===== src/rtl/dither_ctrl.sv =====
// Dither request controller.
// Serves two channels, round-robin, with zero, single-step (RPDF) or
// two-step (TPDF) dither drawn from an external +/-1 sequence generator.
// Before serving generated dither, the controller resets the generator and
// then warms it up for 32 steps.
//
//   state  | meaning
//   -------+------------------------------------------------------------
//   OFF    | dither disabled; requests answered with 0
//   RSTGEN | one-cycle reset pulse to the generator
//   WARMUP | 32 free-running generator steps (down-counter 31..0)
//   IDLE   | warmed up; waiting for a request
//   STEP1  | first generator step; the RPDF value is taken here
//   STEP2  | second generator step (TPDF only); the sum is formed here
//   DONE   | one-cycle ack with the dither value
module dither_ctrl (
   input  logic              clk,
   input  logic              rst,
   input  logic              en,
   input  logic [1:0]        mode,
   input  logic [1:0]        req,
   output logic [1:0]        ack,
   output logic signed [2:0] dither_out,
   output logic              gen_clk_en,
   output logic              gen_rstn,
   input  logic [1:0]        gen_dither,
   output logic              busy
);

   typedef enum logic [2:0] {
      OFF    = 3'd0,
      RSTGEN = 3'd1,
      WARMUP = 3'd2,
      IDLE   = 3'd3,
      STEP1  = 3'd4,
      STEP2  = 3'd5,
      DONE   = 3'd6
   } state_t;

   localparam logic [1:0] MODE_ZERO = 2'b00;
   localparam logic [1:0] MODE_TPDF = 2'b10;

   state_t            state_q;
   state_t            state_nxt;
   logic              warm_q;
   logic              last_q;
   logic [4:0]        cnt_q;
   logic [1:0]        mode_q;
   logic [1:0]        gnt_q;
   logic signed [2:0] s1_q;

   logic              grant;
   logic              pick_ch1;
   logic [1:0]        gnt_oh;
   logic signed [2:0] gen_val;
   logic signed [2:0] load_val;
   logic              set_warm;
   logic              clr_warm;
   logic              cnt_load;
   logic              cnt_dec;
   logic              mode_ld;
   logic              latch_s1;

   // ch1 wins if it is alone, or on a tie when ch0 was granted last
   assign pick_ch1 = req[1] & (~req[0] | ~last_q);

   // a fresh grant goes straight to DONE from OFF/IDLE, so the ack uses
   // the new winner; later steps reuse the stored grant
   assign gnt_oh   = grant ? {pick_ch1, ~pick_ch1} : gnt_q;

   assign gen_val  = {gen_dither[1], gen_dither};

   assign busy     = (state_q != OFF) && (state_q != IDLE);

   // next-state and per-state control strobes
   always_comb begin
      state_nxt = state_q;
      grant     = 1'b0;
      load_val  = 3'sd0;
      set_warm  = 1'b0;
      clr_warm  = 1'b0;
      cnt_load  = 1'b0;
      cnt_dec   = 1'b0;
      mode_ld   = 1'b0;
      latch_s1  = 1'b0;
      unique case (state_q)
         OFF: begin
            if (en) begin
               state_nxt = RSTGEN;
            end else if (|req) begin
               grant     = 1'b1;
               load_val  = 3'sd0;
               state_nxt = DONE;
            end
         end
         RSTGEN: begin
            cnt_load  = 1'b1;
            state_nxt = WARMUP;
         end
         WARMUP: begin
            if (cnt_q == 5'd0) begin
               set_warm  = 1'b1;
               state_nxt = IDLE;
            end else begin
               cnt_dec   = 1'b1;
            end
         end
         IDLE: begin
            if (!en) begin
               clr_warm  = 1'b1;
               state_nxt = OFF;
            end else if (|req) begin
               grant     = 1'b1;
               mode_ld   = 1'b1;
               if (mode == MODE_ZERO) begin
                  load_val  = 3'sd0;
                  state_nxt = DONE;
               end else begin
                  state_nxt = STEP1;
               end
            end
         end
         STEP1: begin
            if (mode_q == MODE_TPDF) begin
               latch_s1  = 1'b1;
               state_nxt = STEP2;
            end else begin
               load_val  = gen_val;
               state_nxt = DONE;
            end
         end
         STEP2: begin
            load_val  = s1_q + gen_val;
            state_nxt = DONE;
         end
         DONE: begin
            state_nxt = warm_q ? IDLE : OFF;
         end
         default: begin
            state_nxt = OFF;
         end
      endcase
   end

   // state, arbitration pointer, warm-up counter and transaction context
   always_ff @(posedge clk) begin
      if (rst) begin
         state_q <= OFF;
         warm_q  <= 1'b0;
         last_q  <= 1'b1;
         cnt_q   <= 5'd0;
         mode_q  <= 2'b00;
         gnt_q   <= 2'b00;
         s1_q    <= 3'sd0;
      end else begin
         state_q <= state_nxt;
         if (grant) begin
            gnt_q  <= gnt_oh;
            last_q <= pick_ch1;
         end
         if (mode_ld) begin
            mode_q <= mode;
         end
         if (latch_s1) begin
            s1_q <= gen_val;
         end
         if (cnt_load) begin
            cnt_q <= 5'd31;
         end else if (cnt_dec) begin
            cnt_q <= cnt_q - 5'd1;
         end
         if (set_warm) begin
            warm_q <= 1'b1;
         end else if (clr_warm) begin
            warm_q <= 1'b0;
         end
      end
   end

   // registered outputs, decoded from the state being entered
   always_ff @(posedge clk) begin
      if (rst) begin
         ack        <= 2'b00;
         dither_out <= 3'sd0;
         gen_clk_en <= 1'b0;
         gen_rstn   <= 1'b0;
      end else begin
         ack        <= (state_nxt == DONE) ? gnt_oh : 2'b00;
         dither_out <= (state_nxt == DONE) ? load_val : 3'sd0;
         gen_clk_en <= (state_nxt == WARMUP) || (state_nxt == STEP1) ||
                       (state_nxt == STEP2);
         gen_rstn   <= (state_nxt != RSTGEN);
      end
   end

endmodule


===== config.mk =====
export PLATFORM = asap7
export DESIGN_NAME = dither_ctrl
export DESIGN_NICKNAME = d
export VERILOG_FILES = /design/src/rtl/dither_ctrl.sv
export SDC_FILE = /design/constraint.sdc
export NUM_CORES = 1
export LEC_CHECK = 0
export ABC_AREA = 1
export BUFFER_PORTS_ARGS = -buffer_cell BUFx2_ASAP7_75t_R
export CORE_ASPECT_RATIO = 1.5
export CORE_MARGIN = 1.5
export CORE_UTILIZATION = 35
export CORNER = TC
export CTS_BUF_LIST = BUFx4_ASAP7_75t_R BUFx8_ASAP7_75t_R
export DETAILED_ROUTE_END_ITERATION = 10
export GPL_TIMING_DRIVEN = 0
export PLACE_DENSITY_LB_ADDON = 0.08
export SLEW_MARGIN = 20
export SYNTH_ARGS = -nofsm -noshare
export SYNTH_HDL_FRONTEND = slang
export SYNTH_SLANG_ARGS = --single-unit

===== constraint.sdc =====
# times in ps, capacitances in fF
create_clock -name clk -period 610 [get_ports clk]
set_clock_uncertainty 5 [all_clocks]
set_input_delay 61 -clock clk [delete_from_list [all_inputs] [get_ports clk]]
set_output_delay 61 -clock clk [all_outputs]
set_load 1 [all_outputs]

==> results of run 1 <==
where the power goes:
group          total (W)  internal, W  switching (W)
Sequential     0.0000718    0.0000640     0.00000784
Combinational   0.000159    0.0000571       0.000102
Clock          0.0000237   0.00000941      0.0000143
worst register-to-register path, delay by kind of cell, from the launching register on:
family / cells / stage delay (ps)
and+or+nand+nor: 6 / 171
DFF: 1 / 57
buffers and inverters: 2 / 39
state kept, by name, indices dropped and copies added, names as in the netlist:
register,cells
ack,2
cnt_q,5
dither_out,3
gen_clk_en,1
gen_rstn,1
gnt_q,2
last_q,1
mode_q,2
s1_q,2
state_q,3
warm_q,1
synthesized netlist by cell type, drive strengths merged (3+ instances only):
cell type | number | area (sq um)
AND2 | 5 | 0.496
AND3 | 3 | 0.262
AND4 | 4 | 0.408
AO21 | 7 | 0.612
AOI21 | 10 | 1.17
BUF | 5 | 0.583
DFFHQN | 23 | 6.71
INV | 36 | 1.68
NAND2 | 22 | 2.16
NAND3 | 12 | 2.06
NOR2 | 28 | 2.80
OA21 | 7 | 0.714
OAI21 | 10 | 1.17
OR3 | 3 | 0.262
area by class of cell:
class / count / share of cell area [%]
clock buffers: 3 / 1.20
multi-input cells: 117 / 51.2
inverters: 36 / 6.56
flip-flops and latches: 23 / 26.3
well taps: 70 / 7.99
clock inverters: 1 / 0.228
repair buffers: 15 / 4.28
plain buffers: 5 / 2.28
kinds of logic (layout without fill, tap and decap cells):
group	Yosys count	in the layout	synth area share, %
and+or+nand+nor	79	79	39.7
buffers and inverters	41	60	10.3
AOI/OAI and AO/OA	36	36	17.9
DFF	23	23	30.4
adders and majority gates	1	1	0.926
xor gates and xnor gates	1	1	0.728
layer usage:
metal  routed length [um]  share of wire (%)
M2                    141                 37
M3                    210                 55
M4                     14                3.7
M5                     13                3.4
M6                      0                  0
M7                      0                  0
metrics by stage:
step                      setup WS [ps]  util, %  std cells  hold WS, ps  power (W)
after CTS                           325     42.1        270         24.3   0.000257
after floorplan                     345        -        181         57.0   0.000215
after detailed placement            314     41.5        266         60.9   0.000235
after global placement              318     41.5        266         59.7   0.000234
final                               326     42.1        270         24.8   0.000254
after global routing                314     42.1        270         23.1   0.000265
worst min-delay path by stage:
stage / endpoint / slack [ps] / cells past startpoint
finish: mode_q[0] / 25 / 2
global route: mode_q[0] / 23 / 2
CTS: mode_q[0] / 24 / 2
detailed placement: ack[1] / 61 / 2
global placement: ack[1] / 60 / 2
floorplan: ack[1] / 57 / 2
==> impl_metrics.json, run 1 <==
{
  "worst-r2r-cell-count": 8,
  "numCtsBuffers": 3,
  "global_route.usage.m2_pct": 7.92,
  "max-slew-margin-rel_pct": 80.2,
  "wirelength_um": 380,
  "critical-path-top-delay-family": "simple AND/OR/NAND/NOR gates",
  "r2r_start": "state_q[0]",
  "m3_usage_pct": 9.57,
  "antenna_cells": 0,
  "io_buffers": 15,
  "fill_cells": 327,
  "hold_path.startpoint": "mode[0]",
  "ff_latch_area_sq_um": 6.71,
  "grt_overflow": 0,
  "max_stage_delay_ps": 57,
  "m4_usage_pct": 0.957,
  "pwr_density_cell_nw_per_um2": 9960,
  "crit_required_ps": 647,
  "syn2layout_area_growth_pct": 15.9,
  "cts_root_buf": "BUFx4",
  "die_x_um": 9.48,
  "path_class": "reg -> reg",
  "syn_inst": 181,
  "io_pins": 17,
  "dr.pass1.iters": 3,
  "crit_path_end_kind": "flip-flop",
  "rows": 35,
  "startpoint": "state_q[0]",
  "cts_buffer_depth": 2,
  "slew_viol_final": 0,
  "crit_top_cell": "NOR2x1",
  "grt.busiest_layer": "M3",
  "gp_congestion": 0.491,
  "hold_violations": 0,
  "drtIter0Drc": 9,
  "cts_max_level": 1,
  "ys_async_sr_fraction_pct": 0,
  "fin_area_sq_um": 25.5,
  "ant_nets": 0,
  "holdBufCountCts": 0,
  "cp-endpoint": "dither_out[0]",
  "yosys_warnings": 1,
  "via_count": 1386,
  "yosysSeqAreaShare_pct": 30.4,
  "routedWlPerCell_um": 1.41,
  "drc": 0,
  "start_util_pct": 36.3,
  "vdd_drop_max_v": 0.00198,
  "critical_path.max_fanout": 10,
  "grt_max_degree": 14,
  "synth_flop_cell": "DFFHQNx1",
  "die_h_um": 12.7,
  "cts_tree": "built",
  "worstMarginPinSlew_ps": 63.3,
  "avgSynthCellArea_sq_um": 0.122,
  "grt_pass1_vias": 1449,
  "status": "complete, no violations",
  "setup_viol": 0,
  "r2r_end": "dither_out[0]",
  "placed_cell_area_sq_um": 25.2,
  "drive_gt1_share_pct": 26.0,
  "final.min_clock_period_ps": 284,
  "core_sq_um": 60.7,
  "fp.dieArea_sq_um": 121,
  "fmax_ghz": 3.52,
  "insertion_delay_ps": 54,
  "grt_usage_pct": 4.14,
  "fin_nets": 211,
  "crit_arrival_ps": 321,
  "clkSinkCount": 23,
  "cts_resized": 0,
  "dpl.hpwl_um": 315,
  "fin_tns_setup_ps": 0,
  "slowest_stage": "DFFHQNx1",
  "rsz0062_at_grt": "no",
  "maxCapViolations": 0,
  "cp_num_cells": 8,
  "crit_chain": "BUFx6f > INVx3 > NOR2x1 > NAND2x1 > NAND3x1 > NOR2x1 > NOR2x2 > AND4x1",
  "synth_seq_cells": 23,
  "hp-class": "in -> reg",
  "final_common_cell": "INVx1",
  "cts.clk_slew.worst_paths_ps": 26,
  "multi_input_area_sq_um": 13.1,
  "most-common-layout-cells": "32 x INVx1, 23 x DFFHQNx1, 22 x NOR2x1",
  "synth_area_sq_um": 22.0,
  "leakage_nw": 19.9,
  "ff2ff_setup_slack_ps": 326,
  "grt_first_pass_wirelength_um": 646,
  "synth_cell_types": 25,
  "via_per_inst": 5.13,
  "path_buf_inv": 2,
  "crit_path_start_kind": "flip-flop",
  "syn_nets": 191,
  "cts_setup_buffers": 0,
  "fin_crit_sh_pct": 46.5
}
Power figures use the tool's default switching activity.
==> run 2, diff against run 1 <==
--- a/config.mk
+++ b/config.mk
@@ -5,7 +5,7 @@
 export SDC_FILE = /design/constraint.sdc
 export NUM_CORES = 1
 export LEC_CHECK = 0
-export ABC_AREA = 1
+export ABC_AREA = 0
 export BUFFER_PORTS_ARGS = -buffer_cell BUFx2_ASAP7_75t_R
 export CORE_ASPECT_RATIO = 1.5
 export CORE_MARGIN = 1.5
==> constraint.sdc (replaced) <==
# times in ps, capacitances in fF
create_clock -name clk -period 295 [get_ports clk]
set_clock_uncertainty 5 [all_clocks]
set_input_delay 29.5 -clock clk [delete_from_list [all_inputs] [get_ports clk]]
set_output_delay 29.5 -clock clk [all_outputs]
set_load 1 [all_outputs]
==> impl_metrics.json, run 2 <==
{
  "status": "complete, no violations",
  "final_common_cell": "DFFHQNx1",
  "fp.dieArea_sq_um": 109,
  "dr.pass1.iters": 2,
  "rows": 33,
  "routedWlPerCell_um": 1.57,
  "final.min_clock_period_ps": 291,
  "crit_path_end_kind": "flip-flop",
  "crit_arrival_ps": 339,
  "syn_inst": 149,
  "io_buffers": 16,
  "worstMarginPinSlew_ps": 58.1,
  "cts.clk_slew.worst_paths_ps": 28,
  "most-common-layout-cells": "23 x DFFHQNx1, 21 x INVx1, 18 x BUFx2",
  "synth_area_sq_um": 19.2,
  "syn2layout_area_growth_pct": 24.9,
  "die_x_um": 9.05,
  "grt_overflow": 0,
  "via_per_inst": 5.61,
  "path_class": "reg -> reg",
  "wirelength_um": 385,
  "yosys_warnings": 1,
  "hold_violations": 0,
  "hp-class": "in -> reg",
  "fill_cells": 297,
  "cts_tree": "built",
  "drive_gt1_share_pct": 40.0,
  "synth_seq_cells": 23,
  "fin_tns_setup_ps": 0,
  "clkSinkCount": 23,
  "cts_root_buf": "BUFx4",
  "grt_pass1_vias": 1396,
  "gp_congestion": 0.504,
  "grt_first_pass_wirelength_um": 638,
  "rsz0062_at_grt": "yes",
  "crit_path_start_kind": "flip-flop",
  "maxCapViolations": 0,
  "setup_viol": 0,
  "synth_cell_types": 34,
  "vdd_drop_max_v": 0.00378,
  "synth_flop_cell": "DFFHQNx1",
  "synth_top_area_cell": "DFFHQNx1",
  "grt_max_degree": 14,
  "synth_top_area_share_pct": 35.0,
  "fin_util_pct": 44.9,
  "cts_buffer_depth": 2,
  "start_util_pct": 35.9,
  "dpl.hpwl_um": 295,
  "crit_required_ps": 344,
  "cts_max_level": 1,
  "largest_reg_flops": 5,
  "via_count": 1381,
  "critical_path.max_fanout": 10,
  "antenna_cells": 0,
  "ant_nets": 0,
  "fmax_ghz": 3.44,
  "reg_top3": "cnt_q (5), dither_out (3), state_q (3)",
  "largest_register": "cnt_q",
  "final_cells": 246,
  "max-slew-margin-rel_pct": 81.8,
  "pwr_density_cell_nw_per_um2": 21400,
  "avgSynthCellArea_sq_um": 0.129,
  "place_inst": 231,
  "fin_nets": 191,
  "ys_top_cells_by_area": "DFFHQNx1 35%, NOR2x1 6.4%, OA211x2 5.5%",
  "drtIter0Drc": 21,
  "drc": 0,
  "leakage_nw": 20.2,
  "grt_usage_pct": 4.59,
  "insertion_delay_ps": 55,
  "slew_viol_final": 0,
  "fin_crit_sh_pct": 98.5,
  "syn_nets": 159,
  "core_sq_um": 53.4,
  "synth_common_cells": "23 x DFFHQNx1, 21 x INVx1, 14 x NOR2x1",
  "io_pins": 17,
  "hold-worst-slack_ps": 2.82,
  "synth_most_common_cell": "DFFHQNx1",
  "yosysSeqAreaShare_pct": 35.0,
  "die_h_um": 12.1,
  "ys_async_sr_fraction_pct": 0,
  "numCtsBuffers": 3
}
-- run 2: cell count changes after synthesis, moves of 5 or more --
cell / delta
NAND2x1: -10
OA21x2: -5
OA211x2: +9
OAI21x1: -7
NOR2x2: -6
AOI21x1: -10
NOR2x1: -8
NAND3x1: -11
INVx1: -11
-- run 2: cell type report --
| type | instances | area [sq um] | area share, % |
|---|---|---|---|
| timing repair buffer | 28 | 2.26 | 9.43 |
| sequential | 23 | 6.71 | 28.0 |
| tap | 66 | 1.92 | 8.03 |
| clock inverter | 1 | 0.0583 | 0.243 |
| buffer | 8 | 1.04 | 4.32 |
| clock buffer | 3 | 0.306 | 1.28 |
| multi-input combinational | 93 | 10.6 | 44.0 |
| inverter | 24 | 1.12 | 4.68 |
-- run 2: timing repair --
item                       CTS  global route
cloned                       1             0
hold endpoints to repair     1             0
pin swaps                    1             6
setup endpoints to repair   11            12
setup buffers                4             6
hold buffers                 1             0
gates resized for setup      3             5
-- run 2: power breakdown --
group / switching, W / total, W / internal, W
Combinational: 0.000159 / 0.000318 / 0.000159
Clock: 0.0000295 / 0.0000489 / 0.0000195
Sequential: 0.0000137 / 0.000145 / 0.000131
Total: 0.000203 / 0.000512 / 0.000310
-- run 2: worst max-delay path, cell delays in order, from the launching register on --
cell and delay, ps:
DFFHQNx1 59, BUFx6f 24, AND4x2 39, AND4x1 37
AO21x1 19, AO21x2 24, BUFx6f 23, NOR2x1 17
OA211x2 40
-- run 2: per-stage QoR --
step | area (sq um) | setup WS [ps] | total power, W
4_1_cts | 23.3 | 0.125 | 0.000497
6_report | 24.0 | 4.48 | 0.000512
2_1_floorplan | 19.2 | 2.79 | 0.000385
3_3_place_gp | 22.3 | -19.4 | 0.000419
5_1_grt | 24.0 | -1.88 | 0.000534
3_5_place_dp | 22.3 | -18.4 | 0.000420
-- run 2: cell families after synthesis --
family	share of synthesized area, %
DFF	35.0
adders and majority gates	1.06
AOI/OAI and AO/OA	23.9
xor gates and xnor gates	0.836
buffers and inverters	11.1
and+or+nand+nor	28.2
-- run 2: final timing paths --
path,slack [ps],startpoint,cells after the start,endpoint
worst max-delay path,4,cnt_q[0],8,ack[1]
worst min-delay path,3,mode[0],2,mode_q[0]
worst max register to register,4,cnt_q[0],8,ack[1]
worst min register to register,52,cnt_q[4],1,cnt_q[4]
-- run 2: layer usage --
metal | track usage (%) | up-vias | share of wire (%) | routed length, um
M3 | 10.2 | 37 | 55 | 212
M7 | 0 | - | 0 | 0
M5 | 1.73 | 0 | 3.9 | 15
M4 | 1.01 | 14 | 3.6 | 14
M2 | 9.13 | 755 | 37 | 143
M6 | 0 | 0 | 0 | 0
M1 | - | 575 | - | -
==> run 3, diff against run 2 <==
--- a/config.mk
+++ b/config.mk
@@ -11,9 +11,10 @@
 export CORE_MARGIN = 1.5
 export CORE_UTILIZATION = 35
 export CORNER = TC
-export CTS_BUF_LIST = BUFx4_ASAP7_75t_R BUFx8_ASAP7_75t_R
+export CTS_BUF_LIST = BUFx8_ASAP7_75t_R
 export DETAILED_ROUTE_END_ITERATION = 10
 export GPL_TIMING_DRIVEN = 0
+export MAX_ROUTING_LAYER = M5
 export PLACE_DENSITY_LB_ADDON = 0.08
 export SLEW_MARGIN = 20
 export SYNTH_ARGS = -nofsm -noshare
==> impl_metrics.json, run 3 (synthesized netlist as in run 2, its figures left out) <==
{
  "worstMarginPinSlew_ps": 58.8,
  "gp_congestion": 0.520,
  "p_sw_share_pct": 38.3,
  "slew_viol_final": 0,
  "pwr_density_cell_nw_per_um2": 22200,
  "fp.dieArea_sq_um": 109,
  "max_stage_delay_ps": 57,
  "largest_register": "cnt_q",
  "via_per_inst": 5.56,
  "wirelength_um": 390,
  "numCtsBuffers": 3,
  "core_sq_um": 53.4,
  "ant_nets": 0,
  "grt_pass1_vias": 1382,
  "via_count": 1367,
  "drive_gt1_share_pct": 40.6,
  "setup_viol": 0,
  "die_h_um": 12.1,
  "fin_nets": 191,
  "grt_first_pass_wirelength_um": 625,
  "hp-class": "in -> reg",
  "cts.clk_slew.worst_paths_ps": 18,
  "cts_tree": "built",
  "syn2layout_area_growth_pct": 26.4,
  "seqPwrFrac_pct": 27.1,
  "slowest_stage": "DFFHQNx1",
  "grt_max_degree": 14,
  "drc": 0,
  "antenna_cells": 0,
  "crit_required_ps": 333,
  "rows": 33,
  "combPwrFrac_pct": 60.7,
  "final.min_clock_period_ps": 287,
  "crit_path_end_kind": "flip-flop",
  "final_common_cell": "DFFHQNx1",
  "path_class": "reg -> reg",
  "cts_buffer_depth": 2,
  "cts_root_buf": "BUFx8",
  "cts_max_level": 1,
  "max-slew-margin-rel_pct": 81.6,
  "holdBufCountCts": 0,
  "routedWlPerCell_um": 1.59,
  "leakage_nw": 20.7,
  "maxCapViolations": 0,
  "io_pins": 17,
  "most-common-layout-cells": "23 x DFFHQNx1, 21 x INVx1, 17 x BUFx2",
  "switchingPower_w": 0.000206,
  "path_buf_inv": 2,
  "drtIter0Drc": 14,
  "p_int_w": 0.000332,
  "vdd_drop_max_v": 0.00404,
  "dr.pass1.iters": 2,
  "grt_usage_pct": 5.88,
  "place_worst_setup_slack_ps": -18.4,
  "crit_arrival_ps": 325,
  "status": "complete, no violations",
  "die_x_um": 9.05,
  "start_util_pct": 35.9,
  "grt_overflow": 0,
  "clkSinkCount": 23,
  "io_buffers": 16,
  "hold_violations": 0,
  "fin_tns_setup_ps": 0,
  "insertion_delay_ps": 46,
  "fmax_ghz": 3.49,
  "critical-path-top-delay-family": "simple AND/OR/NAND/NOR gates",
  "crit_chain": "BUFx6f > AND4x2 > AND4x1 > AO21x1 > AO21x2 > BUFx6f > NOR2x2 > OA211x2",
  "largest_reg_flops": 5,
  "crit_path_start_kind": "flip-flop",
  "fin_ws_ps": 8.14,
  "critical_path.max_fanout": 10,
  "fin_crit_sh_pct": 97.2,
  "p_clk_share_pct": 12.3,
  "reg_top3": "cnt_q (5), dither_out (3), state_q (3)",
  "dpl.hpwl_um": 295,
  "hold-worst-slack_ps": 7.34,
  "crit_top_cell": "BUFx6f"
}
==> run 3: worst reg2reg max path, stage delays in order, from the launching register on <==
cell and delay, ps:
DFFHQNx1 57, BUFx6f 24, AND4x2 39, AND4x1 37, AO21x1 20, AO21x2 24
BUFx6f 24, NOR2x2 15, OA211x2 38
==> run 3: power groups by stage <==
stage | Sequential (W) | Clock (W) | Combinational, W
6_report | 0.000146 | 0.0000661 | 0.000327
5_1_grt | 0.000147 | 0.0000706 | 0.000343
4_1_cts | 0.000145 | 0.0000678 | 0.000290
3_5_place_dp | 0.000150 | 0 | 0.000270
3_3_place_gp | 0.000150 | 0 | 0.000270
2_1_floorplan | 0.000148 | 0 | 0.000237
==> run 3: what timing repair did <==
action                                  CTS  global route
resized for setup                         1             7
setup buffers                             4             7
endpoints found under the setup margin   11            12
pin swaps                                 0             6
gates cloned                              0             1
==> run 3: routing by layer <==
| metal | wire, um | part of all wire [%] | vias to the layer above | global-route usage [%] |
|---|---|---|---|---|
| M7 | 0 | 0 | - | - |
| M6 | 0 | 0 | 0 | - |
| M5 | 16 | 4.1 | 0 | 1.77 |
| M4 | 13 | 3.3 | 14 | 1.12 |
| M3 | 217 | 56 | 32 | 9.94 |
| M2 | 143 | 37 | 746 | 8.82 |
| M1 | - | - | 575 | - |
==> run 3: cell type report <==
type | count | area (sq um)
buffer | 8 | 1.04
clock buffer | 3 | 0.525
clock inverter | 1 | 0.0583
fill | 296 | 29.1
inverter | 24 | 1.12
multi-input combinational | 93 | 10.6
sequential | 23 | 6.71
tap | 66 | 1.92
timing repair buffer | 28 | 2.27
==> run 3: worst paths after layout <==
kind / start / endpoint / slack, ps / cells past startpoint
min reg2reg: cnt_q[4] / cnt_q[4] / 52 / 1
max: cnt_q[0] / ack[1] / 8 / 8
min: rst / dither_out[1] / 7 / 3
max reg2reg: cnt_q[0] / ack[1] / 8 / 8
==> run 3: per-stage QoR <==
step | area (sq um) | utilization (%) | power [W] | cells
global route | 24.3 | 45.4 | 0.000561 | 246
floorplan | 19.2 | - | 0.000385 | 149
detailed placement | 22.3 | 41.7 | 0.000420 | 231
finish | 24.3 | 45.4 | 0.000538 | 246
global placement | 22.3 | 41.7 | 0.000419 | 231
CTS | 23.3 | 43.6 | 0.000503 | 239
